===== config.mk =====
export PLATFORM = asap7
export DESIGN_NAME = axil_arith_array_flat
export DESIGN_NICKNAME = d
export VERILOG_FILES = /design/src/rtl/axil_arith_pkg.sv /design/src/rtl/axil_arith_if.sv /design/src/rtl/axil_arith_lane.sv /design/src/rtl/axil_arith_array.sv /design/src/flat_wrapper.sv
export SDC_FILE = /design/constraint.sdc
export NUM_CORES = 1
export LEC_CHECK = 0
export ABC_AREA = 1
export BUFFER_PORTS_ARGS = -buffer_cell BUFx4_ASAP7_75t_R
export CORE_UTILIZATION = 40
export CORNER = TC
export DETAILED_ROUTE_END_ITERATION = 10
export PLACE_DENSITY_LB_ADDON = 0.2
export SLEW_MARGIN = 5
export SYNTH_ARGS = -nofsm -noshare
export SYNTH_HDL_FRONTEND = slang
export SYNTH_SLANG_ARGS = --single-unit

===== constraint.sdc =====
# times in ps, capacitances in fF
create_clock -name s1_axi_aclk -period 430 [get_ports s1_axi_aclk]
set_clock_uncertainty 10 [all_clocks]
set_input_delay 21.5 -clock s1_axi_aclk [delete_from_list [all_inputs] [get_ports s1_axi_aclk]]
set_output_delay 21.5 -clock s1_axi_aclk [all_outputs]
set_load 2 [all_outputs]

===== src/rtl/axil_arith_pkg.sv =====
`default_nettype none
// ============================================================================
//  Module      : axil_arith_pkg
//  Description : Shared definitions for the AXI4-Lite arithmetic array:
//                response codes, register offsets, mode encodings and the
//                address decoder used by both the write and read paths.
//  Ports       : none (package)
//  Revision    : 1.0  initial multi-channel release
// ============================================================================
package axil_arith_pkg;

  localparam logic [1:0] RESP_OKAY   = 2'b00;
  localparam logic [1:0] RESP_SLVERR = 2'b10;

  // Byte offsets. Lane registers are relative to the channel base (0x10*c);
  // STATUS and INFO are absolute addresses in the top 16-byte slot.
  localparam logic [7:0] OFF_OPA    = 8'h00;
  localparam logic [7:0] OFF_OPB    = 8'h04;
  localparam logic [7:0] OFF_CTRL   = 8'h08;
  localparam logic [7:0] OFF_RESULT = 8'h0C;
  localparam logic [7:0] OFF_STATUS = 8'hF0;
  localparam logic [7:0] OFF_INFO   = 8'hF4;

  typedef enum logic [1:0] {
    MODE_ADD  = 2'b00,
    MODE_SUB  = 2'b01,
    MODE_SADD = 2'b10,
    MODE_RSVD = 2'b11
  } mode_e;

  // Word index of a lane register inside its 16-byte slot (offset >> 2).
  typedef enum logic [1:0] {
    SEL_OPA    = 2'd0,
    SEL_OPB    = 2'd1,
    SEL_CTRL   = 2'd2,
    SEL_RESULT = 2'd3
  } reg_sel_e;

  typedef enum logic [1:0] {
    TGT_NONE   = 2'd0,
    TGT_LANE   = 2'd1,
    TGT_STATUS = 2'd2,
    TGT_INFO   = 2'd3
  } target_e;

  typedef struct packed {
    target_e  tgt;
    logic [3:0] ch;
    reg_sel_e sel;
  } dec_t;

  // Decodes a word address (byte address >> 2). Anything at or above byte
  // address 0x100, any channel slot >= num_ch and the unused words of the
  // top slot decode to TGT_NONE.
  function automatic dec_t decode_addr(input logic [29:0] word, input int num_ch);
    dec_t d;
    d.tgt = TGT_NONE;
    d.ch  = word[5:2];
    d.sel = reg_sel_e'(word[1:0]);
    if (word[29:6] == '0) begin
      if (word[5:2] == 4'hF) begin
        if ({word[5:0], 2'b00} == OFF_STATUS)    d.tgt = TGT_STATUS;
        else if ({word[5:0], 2'b00} == OFF_INFO) d.tgt = TGT_INFO;
      end else if (int'(word[5:2]) < num_ch) begin
        d.tgt = TGT_LANE;
      end
    end
    return d;
  endfunction

endpackage
`default_nettype wire


===== src/rtl/axil_arith_if.sv =====
`default_nettype none
// ============================================================================
//  Module      : axil_arith_if
//  Description : AXI4-Lite bus bundle for the arithmetic array (s1 port).
//  Ports       : aw*/w*/b*/ar*/r* AXI4-Lite channel signals;
//                modport slave for the peripheral, master for the initiator.
//  Revision    : 1.0  initial multi-channel release
// ============================================================================
interface axil_arith_if #(
  parameter int ADDR_WIDTH = 8,
  parameter int DATA_WIDTH = 32
);
  logic [ADDR_WIDTH-1:0]   awaddr;
  logic                    awvalid;
  logic                    awready;
  logic [DATA_WIDTH-1:0]   wdata;
  logic [DATA_WIDTH/8-1:0] wstrb;
  logic                    wvalid;
  logic                    wready;
  logic [1:0]              bresp;
  logic                    bvalid;
  logic                    bready;
  logic [ADDR_WIDTH-1:0]   araddr;
  logic                    arvalid;
  logic                    arready;
  logic [DATA_WIDTH-1:0]   rdata;
  logic [1:0]              rresp;
  logic                    rvalid;
  logic                    rready;

  modport slave (
    input  awaddr, awvalid, wdata, wstrb, wvalid, bready, araddr, arvalid, rready,
    output awready, wready, bresp, bvalid, arready, rdata, rresp, rvalid
  );

  modport master (
    output awaddr, awvalid, wdata, wstrb, wvalid, bready, araddr, arvalid, rready,
    input  awready, wready, bresp, bvalid, arready, rdata, rresp, rvalid
  );
endinterface
`default_nettype wire


===== src/rtl/axil_arith_lane.sv =====
`default_nettype none
// ============================================================================
//  Module      : axil_arith_lane
//  Description : One add/subtract channel: OPA/OPB/CTRL registers with byte
//                strobe merge, mode datapath and registered RESULT/carry/sat.
//  Ports       : clk, rst_n      clock, async active-low reset
//                i_we            commit a write to the register picked by i_sel
//                i_sel           lane register select
//                i_wdata/i_wstrb write data and byte strobes
//                o_opa/o_opb     operand readback
//                o_mode          current mode (CTRL[1:0])
//                o_result        registered result
//                o_carry/o_sat   registered carry/borrow and saturation flags
//  Revision    : 1.0  initial multi-channel release
// ============================================================================
module axil_arith_lane
  import axil_arith_pkg::*;
#(
  parameter int DATA_WIDTH = 32
) (
  input  logic                    clk,
  input  logic                    rst_n,
  input  logic                    i_we,
  input  reg_sel_e                i_sel,
  input  logic [DATA_WIDTH-1:0]   i_wdata,
  input  logic [DATA_WIDTH/8-1:0] i_wstrb,
  output logic [DATA_WIDTH-1:0]   o_opa,
  output logic [DATA_WIDTH-1:0]   o_opb,
  output mode_e                   o_mode,
  output logic [DATA_WIDTH-1:0]   o_result,
  output logic                    o_carry,
  output logic                    o_sat
);

  localparam int c_nbytes = DATA_WIDTH / 8;

  logic [DATA_WIDTH-1:0] r_opa;
  logic [DATA_WIDTH-1:0] r_opb;
  mode_e                 r_mode;
  logic                  r_pending;
  logic [DATA_WIDTH-1:0] r_result;
  logic                  r_carry;
  logic                  r_sat;

  logic [DATA_WIDTH-1:0] w_opa_merged;
  logic [DATA_WIDTH-1:0] w_opb_merged;
  mode_e                 w_mode_merged;
  logic [DATA_WIDTH:0]   w_sum;
  logic [DATA_WIDTH:0]   w_diff;
  logic [DATA_WIDTH-1:0] w_result;
  logic                  w_carry;
  logic                  w_sat;

  // Byte-lane merge: unstrobed bytes keep their current contents.
  for (genvar i = 0; i < c_nbytes; i++) begin : g_byte
    assign w_opa_merged[i*8 +: 8] = i_wstrb[i] ? i_wdata[i*8 +: 8] : r_opa[i*8 +: 8];
    assign w_opb_merged[i*8 +: 8] = i_wstrb[i] ? i_wdata[i*8 +: 8] : r_opb[i*8 +: 8];
  end

  // Only CTRL[1:0] is implemented, so byte lane 0 alone controls it.
  assign w_mode_merged = i_wstrb[0] ? mode_e'(i_wdata[1:0]) : r_mode;

  // The extra MSB of w_diff is set exactly when OPA < OPB (unsigned borrow).
  assign w_sum  = {1'b0, r_opa} + {1'b0, r_opb};
  assign w_diff = {1'b0, r_opa} - {1'b0, r_opb};

  always_comb begin
    w_result = w_sum[DATA_WIDTH-1:0];
    w_carry  = w_sum[DATA_WIDTH];
    w_sat    = 1'b0;
    case (r_mode)
      MODE_SUB: begin
        w_result = w_diff[DATA_WIDTH-1:0];
        w_carry  = w_diff[DATA_WIDTH];
      end
      MODE_SADD: begin
        w_sat = w_sum[DATA_WIDTH];
        if (w_sum[DATA_WIDTH]) w_result = '1;
      end
      default: ;
    endcase
  end

  // The result stage runs one cycle after the commit so it sees the freshly
  // written operand/mode registers.
  always_ff @(posedge clk or negedge rst_n) begin
    if (!rst_n) begin
      r_opa     <= '0;
      r_opb     <= '0;
      r_mode    <= MODE_ADD;
      r_pending <= 1'b0;
      r_result  <= '0;
      r_carry   <= 1'b0;
      r_sat     <= 1'b0;
    end else begin
      r_pending <= i_we;
      if (i_we) begin
        case (i_sel)
          SEL_OPA:  r_opa  <= w_opa_merged;
          SEL_OPB:  r_opb  <= w_opb_merged;
          SEL_CTRL: r_mode <= w_mode_merged;
          default:  ;
        endcase
      end
      if (r_pending) begin
        r_result <= w_result;
        r_carry  <= w_carry;
        r_sat    <= w_sat;
      end
    end
  end

  assign o_opa    = r_opa;
  assign o_opb    = r_opb;
  assign o_mode   = r_mode;
  assign o_result = r_result;
  assign o_carry  = r_carry;
  assign o_sat    = r_sat;

endmodule
`default_nettype wire


===== src/rtl/axil_arith_array.sv =====
`default_nettype none
// ============================================================================
//  Module      : axil_arith_array
//  Description : AXI4-Lite slave holding NUM_CH independent add/subtract
//                channels plus STATUS and INFO registers.
//  Ports       : s1_axi_aclk     clock, rising edge
//                s1_axi_aresetn  async active-low reset
//                s1_axi          AXI4-Lite slave bundle (axil_arith_if.slave)
//  Revision    : 1.0  initial multi-channel release
// ============================================================================
module axil_arith_array
  import axil_arith_pkg::*;
#(
  parameter int DATA_WIDTH = 32,
  parameter int ADDR_WIDTH = 8,
  parameter int NUM_CH     = 4
) (
  input  logic        s1_axi_aclk,
  input  logic        s1_axi_aresetn,
  axil_arith_if.slave s1_axi
);

  localparam logic [31:0] c_info_word = {16'h0000, 8'(DATA_WIDTH), 8'(NUM_CH)};

  // Write side holding registers and response.
  logic                    r_ready_en;
  logic                    r_aw_held;
  logic [ADDR_WIDTH-1:0]   r_aw_addr;
  logic                    r_w_held;
  logic [DATA_WIDTH-1:0]   r_w_data;
  logic [DATA_WIDTH/8-1:0] r_w_strb;
  logic                    r_bvalid;
  logic [1:0]              r_bresp;

  // Read side.
  logic                    r_rvalid;
  logic [1:0]              r_rresp;
  logic [DATA_WIDTH-1:0]   r_rdata;

  logic                    w_aw_hs;
  logic                    w_w_hs;
  logic                    w_b_hs;
  logic                    w_ar_hs;
  logic                    w_r_hs;
  logic                    w_commit;
  logic                    w_wr_ok;
  dec_t                    w_wdec;
  dec_t                    w_rdec;
  logic [DATA_WIDTH-1:0]   w_rd_data;
  logic [1:0]              w_rd_resp;
  logic [31:0]             w_status;

  logic [DATA_WIDTH-1:0]   w_opa    [NUM_CH];
  logic [DATA_WIDTH-1:0]   w_opb    [NUM_CH];
  mode_e                   w_mode   [NUM_CH];
  logic [DATA_WIDTH-1:0]   w_result [NUM_CH];
  logic [NUM_CH-1:0]       w_carry;
  logic [NUM_CH-1:0]       w_sat;

  // r_ready_en keeps every ready low while reset is asserted and lets them
  // rise on the first edge after release.
  assign s1_axi.awready = r_ready_en && !r_aw_held && !r_bvalid;
  assign s1_axi.wready  = r_ready_en && !r_w_held && !r_bvalid;
  assign s1_axi.arready = r_ready_en && !r_rvalid;
  assign s1_axi.bvalid  = r_bvalid;
  assign s1_axi.bresp   = r_bresp;
  assign s1_axi.rvalid  = r_rvalid;
  assign s1_axi.rresp   = r_rresp;
  assign s1_axi.rdata   = r_rdata;

  assign w_aw_hs = s1_axi.awvalid && s1_axi.awready;
  assign w_w_hs  = s1_axi.wvalid && s1_axi.wready;
  assign w_b_hs  = r_bvalid && s1_axi.bready;
  assign w_ar_hs = s1_axi.arvalid && s1_axi.arready;
  assign w_r_hs  = r_rvalid && s1_axi.rready;

  // bvalid blocks a second commit of the same held pair.
  assign w_commit = r_aw_held && r_w_held && !r_bvalid;

  assign w_wdec  = decode_addr(30'(r_aw_addr >> 2), NUM_CH);
  assign w_rdec  = decode_addr(30'(s1_axi.araddr >> 2), NUM_CH);
  assign w_wr_ok = (w_wdec.tgt == TGT_LANE) && (w_wdec.sel != SEL_RESULT);

  always_ff @(posedge s1_axi_aclk or negedge s1_axi_aresetn) begin
    if (!s1_axi_aresetn) begin
      r_ready_en <= 1'b0;
      r_aw_held  <= 1'b0;
      r_aw_addr  <= '0;
      r_w_held   <= 1'b0;
      r_w_data   <= '0;
      r_w_strb   <= '0;
      r_bvalid   <= 1'b0;
      r_bresp    <= RESP_OKAY;
      r_rvalid   <= 1'b0;
      r_rresp    <= RESP_OKAY;
      r_rdata    <= '0;
    end else begin
      r_ready_en <= 1'b1;

      if (w_aw_hs) begin
        r_aw_held <= 1'b1;
        r_aw_addr <= s1_axi.awaddr;
      end else if (w_b_hs) begin
        r_aw_held <= 1'b0;
      end

      if (w_w_hs) begin
        r_w_held <= 1'b1;
        r_w_data <= s1_axi.wdata;
        r_w_strb <= s1_axi.wstrb;
      end else if (w_b_hs) begin
        r_w_held <= 1'b0;
      end

      if (w_commit) begin
        r_bvalid <= 1'b1;
        r_bresp  <= w_wr_ok ? RESP_OKAY : RESP_SLVERR;
      end else if (w_b_hs) begin
        r_bvalid <= 1'b0;
      end

      if (w_ar_hs) begin
        r_rvalid <= 1'b1;
        r_rdata  <= w_rd_data;
        r_rresp  <= w_rd_resp;
      end else if (w_r_hs) begin
        r_rvalid <= 1'b0;
      end
    end
  end

  for (genvar c = 0; c < NUM_CH; c++) begin : g_lane
    axil_arith_lane #(
      .DATA_WIDTH (DATA_WIDTH)
    ) u_lane (
      .clk      (s1_axi_aclk),
      .rst_n    (s1_axi_aresetn),
      .i_we     (w_commit && w_wr_ok && (w_wdec.ch == 4'(c))),
      .i_sel    (w_wdec.sel),
      .i_wdata  (r_w_data),
      .i_wstrb  (r_w_strb),
      .o_opa    (w_opa[c]),
      .o_opb    (w_opb[c]),
      .o_mode   (w_mode[c]),
      .o_result (w_result[c]),
      .o_carry  (w_carry[c]),
      .o_sat    (w_sat[c])
    );
  end

  always_comb begin
    w_status = '0;
    for (int c = 0; c < NUM_CH; c++) begin
      w_status[c]      = w_carry[c];
      w_status[16 + c] = w_sat[c];
    end
  end

  // Read mux, sampled into r_rdata on the AR handshake.
  always_comb begin
    w_rd_data = '0;
    w_rd_resp = RESP_OKAY;
    case (w_rdec.tgt)
      TGT_LANE: begin
        for (int c = 0; c < NUM_CH; c++) begin
          if (w_rdec.ch == 4'(c)) begin
            case (w_rdec.sel)
              SEL_OPA:  w_rd_data = w_opa[c];
              SEL_OPB:  w_rd_data = w_opb[c];
              SEL_CTRL: w_rd_data = {{(DATA_WIDTH-2){1'b0}}, w_mode[c]};
              default:  w_rd_data = w_result[c];
            endcase
          end
        end
      end
      TGT_STATUS: w_rd_data = DATA_WIDTH'(w_status);
      TGT_INFO:   w_rd_data = DATA_WIDTH'(c_info_word);
      default:    w_rd_resp = RESP_SLVERR;
    endcase
  end

endmodule
`default_nettype wire


===== src/flat_wrapper.sv =====
// flat-port wrapper written by rule: the top's interface ports become plain ports
module axil_arith_array_flat import axil_arith_pkg::*;
#(
  parameter int DATA_WIDTH = 32,
  parameter int ADDR_WIDTH = 8,
  parameter int NUM_CH     = 4
)
  (s1_axi_aclk, s1_axi_aresetn, s1_axi_awaddr, s1_axi_awvalid, s1_axi_wdata, s1_axi_wstrb, s1_axi_wvalid, s1_axi_bready, s1_axi_araddr, s1_axi_arvalid, s1_axi_rready, s1_axi_awready, s1_axi_wready, s1_axi_bresp, s1_axi_bvalid, s1_axi_arready, s1_axi_rdata, s1_axi_rresp, s1_axi_rvalid);
  axil_arith_if #(.ADDR_WIDTH(ADDR_WIDTH), .DATA_WIDTH(DATA_WIDTH)) s1_axi_i ();
  input  logic s1_axi_aclk;
  input  logic s1_axi_aresetn;
  input wire logic [$bits(s1_axi_i.awaddr)-1:0] s1_axi_awaddr;
  input wire logic [$bits(s1_axi_i.awvalid)-1:0] s1_axi_awvalid;
  input wire logic [$bits(s1_axi_i.wdata)-1:0] s1_axi_wdata;
  input wire logic [$bits(s1_axi_i.wstrb)-1:0] s1_axi_wstrb;
  input wire logic [$bits(s1_axi_i.wvalid)-1:0] s1_axi_wvalid;
  input wire logic [$bits(s1_axi_i.bready)-1:0] s1_axi_bready;
  input wire logic [$bits(s1_axi_i.araddr)-1:0] s1_axi_araddr;
  input wire logic [$bits(s1_axi_i.arvalid)-1:0] s1_axi_arvalid;
  input wire logic [$bits(s1_axi_i.rready)-1:0] s1_axi_rready;
  output wire logic [$bits(s1_axi_i.awready)-1:0] s1_axi_awready;
  output wire logic [$bits(s1_axi_i.wready)-1:0] s1_axi_wready;
  output wire logic [$bits(s1_axi_i.bresp)-1:0] s1_axi_bresp;
  output wire logic [$bits(s1_axi_i.bvalid)-1:0] s1_axi_bvalid;
  output wire logic [$bits(s1_axi_i.arready)-1:0] s1_axi_arready;
  output wire logic [$bits(s1_axi_i.rdata)-1:0] s1_axi_rdata;
  output wire logic [$bits(s1_axi_i.rresp)-1:0] s1_axi_rresp;
  output wire logic [$bits(s1_axi_i.rvalid)-1:0] s1_axi_rvalid;
  assign s1_axi_i.awaddr = s1_axi_awaddr;
  assign s1_axi_i.awvalid = s1_axi_awvalid;
  assign s1_axi_i.wdata = s1_axi_wdata;
  assign s1_axi_i.wstrb = s1_axi_wstrb;
  assign s1_axi_i.wvalid = s1_axi_wvalid;
  assign s1_axi_i.bready = s1_axi_bready;
  assign s1_axi_i.araddr = s1_axi_araddr;
  assign s1_axi_i.arvalid = s1_axi_arvalid;
  assign s1_axi_i.rready = s1_axi_rready;
  assign s1_axi_awready = s1_axi_i.awready;
  assign s1_axi_wready = s1_axi_i.wready;
  assign s1_axi_bresp = s1_axi_i.bresp;
  assign s1_axi_bvalid = s1_axi_i.bvalid;
  assign s1_axi_arready = s1_axi_i.arready;
  assign s1_axi_rdata = s1_axi_i.rdata;
  assign s1_axi_rresp = s1_axi_i.rresp;
  assign s1_axi_rvalid = s1_axi_i.rvalid;
  axil_arith_array #(.DATA_WIDTH(DATA_WIDTH), .ADDR_WIDTH(ADDR_WIDTH), .NUM_CH(NUM_CH)) u_core (.s1_axi_aclk(s1_axi_aclk), .s1_axi_aresetn(s1_axi_aresetn), .s1_axi(s1_axi_i));
endmodule

==> qor.yml <==
outcome:
  outcome: "complete, but fails checks"
  failed_checks: "max-slew violations, negative setup slack"
power:
  powerDensity_nw_per_um2: 13980
  vdd_drop_max_mv: 6.879
  p_leak_uw: 0.6786
yosys:
  synthFlopType: "DFFASRHQNx1"
  synth_top_cell_area_share_pct: 26.80
  yosys.cell_types.count: 43
  synthTopCellsByArea: "DFFASRHQNx1 (27%), NOR2x1 (12%), AOI21x1 (11%), NAND2x1 (8.0%), OAI21x1 (8.0%)"
  synthCells: 5812
  synth_most_common_cell: "NOR2x1"
  synth_top_cell_by_area: "DFFASRHQNx1"
  ys_seq_area_share_pct: 26.80
  syn_avg_cell_area_sq_um: 0.1180
  ys_top_cells_by_count: "NOR2x1 (979), INVx1 (794), NAND2x1 (631), AOI21x1 (627), DFFASRHQNx1 (485)"
  synth-seq-cells: 485
  netlist_area_sq_um: 686.1
  synth_warnings: 1
  synth_async_sr_flop_share_pct: 100.0
drt:
  antenna_left: 0
  wl_per_cell_um: 3.125
  drt_first_pass_iters: 4
  vias: 55126
  drtIter0Drc: 917
  drcViolationCount: 0
  post_drt_via_cell_ratio: 7.758
  drt_wl_total_mm: 22.21
floorplan:
  fp.dieW_um: 43.41
  die_area_sq_um: 1885
  start_util_pct: 40.15
  core_sq_um: 1709
  die_y_um: 43.41
  row_count: 153
  ioPinCount: 100
clock_network:
  clock-sinks: 485
  cts_buffers: 30
  cts.htree.levels: 1
  cts-root-buf: "BUFx8"
  cts.path.max_buffers: 3
  clock_latency_ps: 120
  clk_pin_slew_ps: 19
  cts_tree: "built"
sta:
  slew_viol_final: 11
  finalCritPeriodShare_pct: 100.1
  hold_violations: 0
  setup_ws_ps: -0.5830
  period_needed_ps: 430.6
  tightest_slew_ps: 322.9
  setup_viol: 3
  fmax_ghz: 2.322
  whs_ps: 0.8588
  rsz0062_at_grt: "no"
  slew_headroom_pct: -0.9115
critical_path:
  crit_fanout: 15
  path_buf_inv: 2
  end_kind: "register"
  crit_chain: "INVx1, AND3x1, AND2x2, AND3x1, AND3x1, NAND2x1, BUFx3, NOR2x1, AO21x1"
  cp.arrival_ps: 508
  timing.critical_path.mode_cell: "AND3x1"
  worstPathRequired_ps: 508
  setup.worst_path.class: "register to register"
  reg2reg_slack_ps: -0.6
  slowest_stage: "AND3x1"
  worst_r2r_path_depth: 9
  worst-path-stages: 9
  startpoint_type: "register"
  cpPeakStageDelay_ps: 76
  path_delay_family: "simple AND/OR/NAND/NOR gates"
cells_and_area:
  nNetsFinal: 6763
  n_antenna_cell: 0
  regArea_sq_um: 183.9
  num-fill-cells: 9161
  area.growth.synth_to_final_pct: 11.39
  final_area_sq_um: 764.2
  drive_above_1_share_pct: 21.78
  multi_input_area_sq_um: 446.8
  finish.utilization_pct: 44.72
place:
  placed_area_sq_um: 728.9
  port_buffers: 93
  gp_congestion: 0.6490
  place_hpwl_mm: 17.43
  pre_cts_slack_ps: 25.12
job:
  max-cap-violations: 0
grt:
  grt_use_total_pct: 13.72
  grt_max_degree: 111
  grt_overflow: 0
  grt_pass1_vias: 47702
  grt_pass1_wl_mm: 31.15
min_path:
  hp-class: "input pin to asynchronous set/reset pin"
## final cells by class
| class | count | area share [%] |
|---|---|---|
| inverters | 804 | 4.661 |
| clock inverters | 18 | 0.3644 |
| well taps | 383 | 1.461 |
| tie cells | 488 | 2.793 |
| repair buffers | 609 | 6.807 |
| clock buffers | 37 | 1.385 |
| flip-flops and latches | 485 | 24.06 |
| multi-input cells | 4282 | 58.47 |
## per-stage QoR
step                power [uW]  cells  TNS, ps
floorplan                 8245   6298        0
global placement          9377   6752        0
detailed placement        9413   6752        0
CTS                      10610   7099        0
global route             11050   7106        0
finish                   10680   7106   -1.405
## path summary, 6_finish.rpt
| kind | from | to |
|---|---|---|
| max reg2reg | u_core.r_w_held | u_core.g_lane[1].u_lane.o_opa[28] |
| max | u_core.r_w_held | u_core.g_lane[1].u_lane.o_opa[28] |
| min reg2reg | u_core.s1_axi.rresp[1] | u_core.s1_axi.rresp[1] |
| min in group s1_axi_aclk | s1_axi_wdata[1] | u_core.r_w_data[1] |
| max in group asynchronous | s1_axi_aresetn | u_core.g_lane[0].u_lane.o_opa[21] |
| min | s1_axi_aresetn | u_core.g_lane[1].u_lane.o_result[5] |
## state kept, by name, indices dropped and copies added, names as in the netlist
name                            flops
u_core.g_lane.u_lane.o_opa        128
u_core.g_lane.u_lane.o_opb        128
u_core.g_lane.u_lane.o_result     128
u_core.r_w_data                    32
u_core.s1_axi.rdata                32
u_core.g_lane.u_lane.o_mode         8
u_core.r_aw_addr                    6
u_core.g_lane.u_lane.o_carry        4
u_core.g_lane.u_lane.o_sat          4
u_core.g_lane.u_lane.r_pending      4
u_core.r_w_strb                     4
u_core.r_aw_held                    1
u_core.r_ready_en                   1
u_core.r_w_held                     1
u_core.s1_axi.bresp                 1
u_core.s1_axi.bvalid                1
u_core.s1_axi.rresp                 1
u_core.s1_axi.rvalid                1
## worst min-delay path, delay by kind of cell
| family | cells | cell delay, ps |
|---|---|---|
| buffers and inverters | 6 | 134 |
## cell families (layout without fill, tap and decap cells)
group	Yosys count	in the layout	share of synthesized area [%]
XOR/XNOR	264	264	6.178
buffers and inverters	1043	1468	8.057
AND/OR/NAND/NOR	2067	2067	27.07
other	2	488	0.01275
adder cells (fa/ha/maj)	56	56	1.114
AO/OA/AOI/OAI	1895	1895	30.77
flip-flops	485	485	26.80
## cell usage in the layout (no fill, tap or decap), types with 36 or more instances in the layout
master / Yosys / final
NOR2x1: 979 / 979
INVx1: 794 / 787
NAND2x1: 631 / 631
AOI21x1: 627 / 627
TIEHIx1: 1 / 486
DFFASRHQNx1: 485 / 485
AO21x1: 473 / 473
OAI21x1: 470 / 470
BUFx2: 169 / 292
AND2x2: 234 / 234
BUFx3: 47 / 202
XOR2x2: 179 / 179
OA21x2: 118 / 118
BUFx4: 0 / 92
XNOR2x2: 82 / 82
AND3x1: 78 / 78
AOI22x1: 65 / 65
MAJx2: 52 / 52
OA22x2: 50 / 50
OAI22x1: 42 / 42
OR2x2: 37 / 37
NAND3x1: 36 / 36
## repair_timing
item	4_1_cts	5_1_grt
endpoints found under the setup margin	0	6
hold buffers	292	0
gates resized for setup	0	1
setup buffers	0	7
endpoints found under the hold margin	538	0
## power by group
| group | total, uW | switching, uW | internal [uW] |
|---|---|---|---|
| Combinational | 7430 | 4490 | 2940 |
| Clock | 1090 | 549 | 544 |
| Sequential | 2160 | 642 | 1510 |
| Total | 10700 | 5680 | 5000 |
## routing by layer
metal	routed length (um)	up-vias	global-route usage, %
M1	-	20035	-
M2	8377	31601	32.54
M3	10630	3211	27.61
M4	2469	267	3.936
M5	642	10	2.621
M6	70	2	0.3705
M7	16	-	0.08461
No activity file was read; power rests on OpenSTA's default activity.
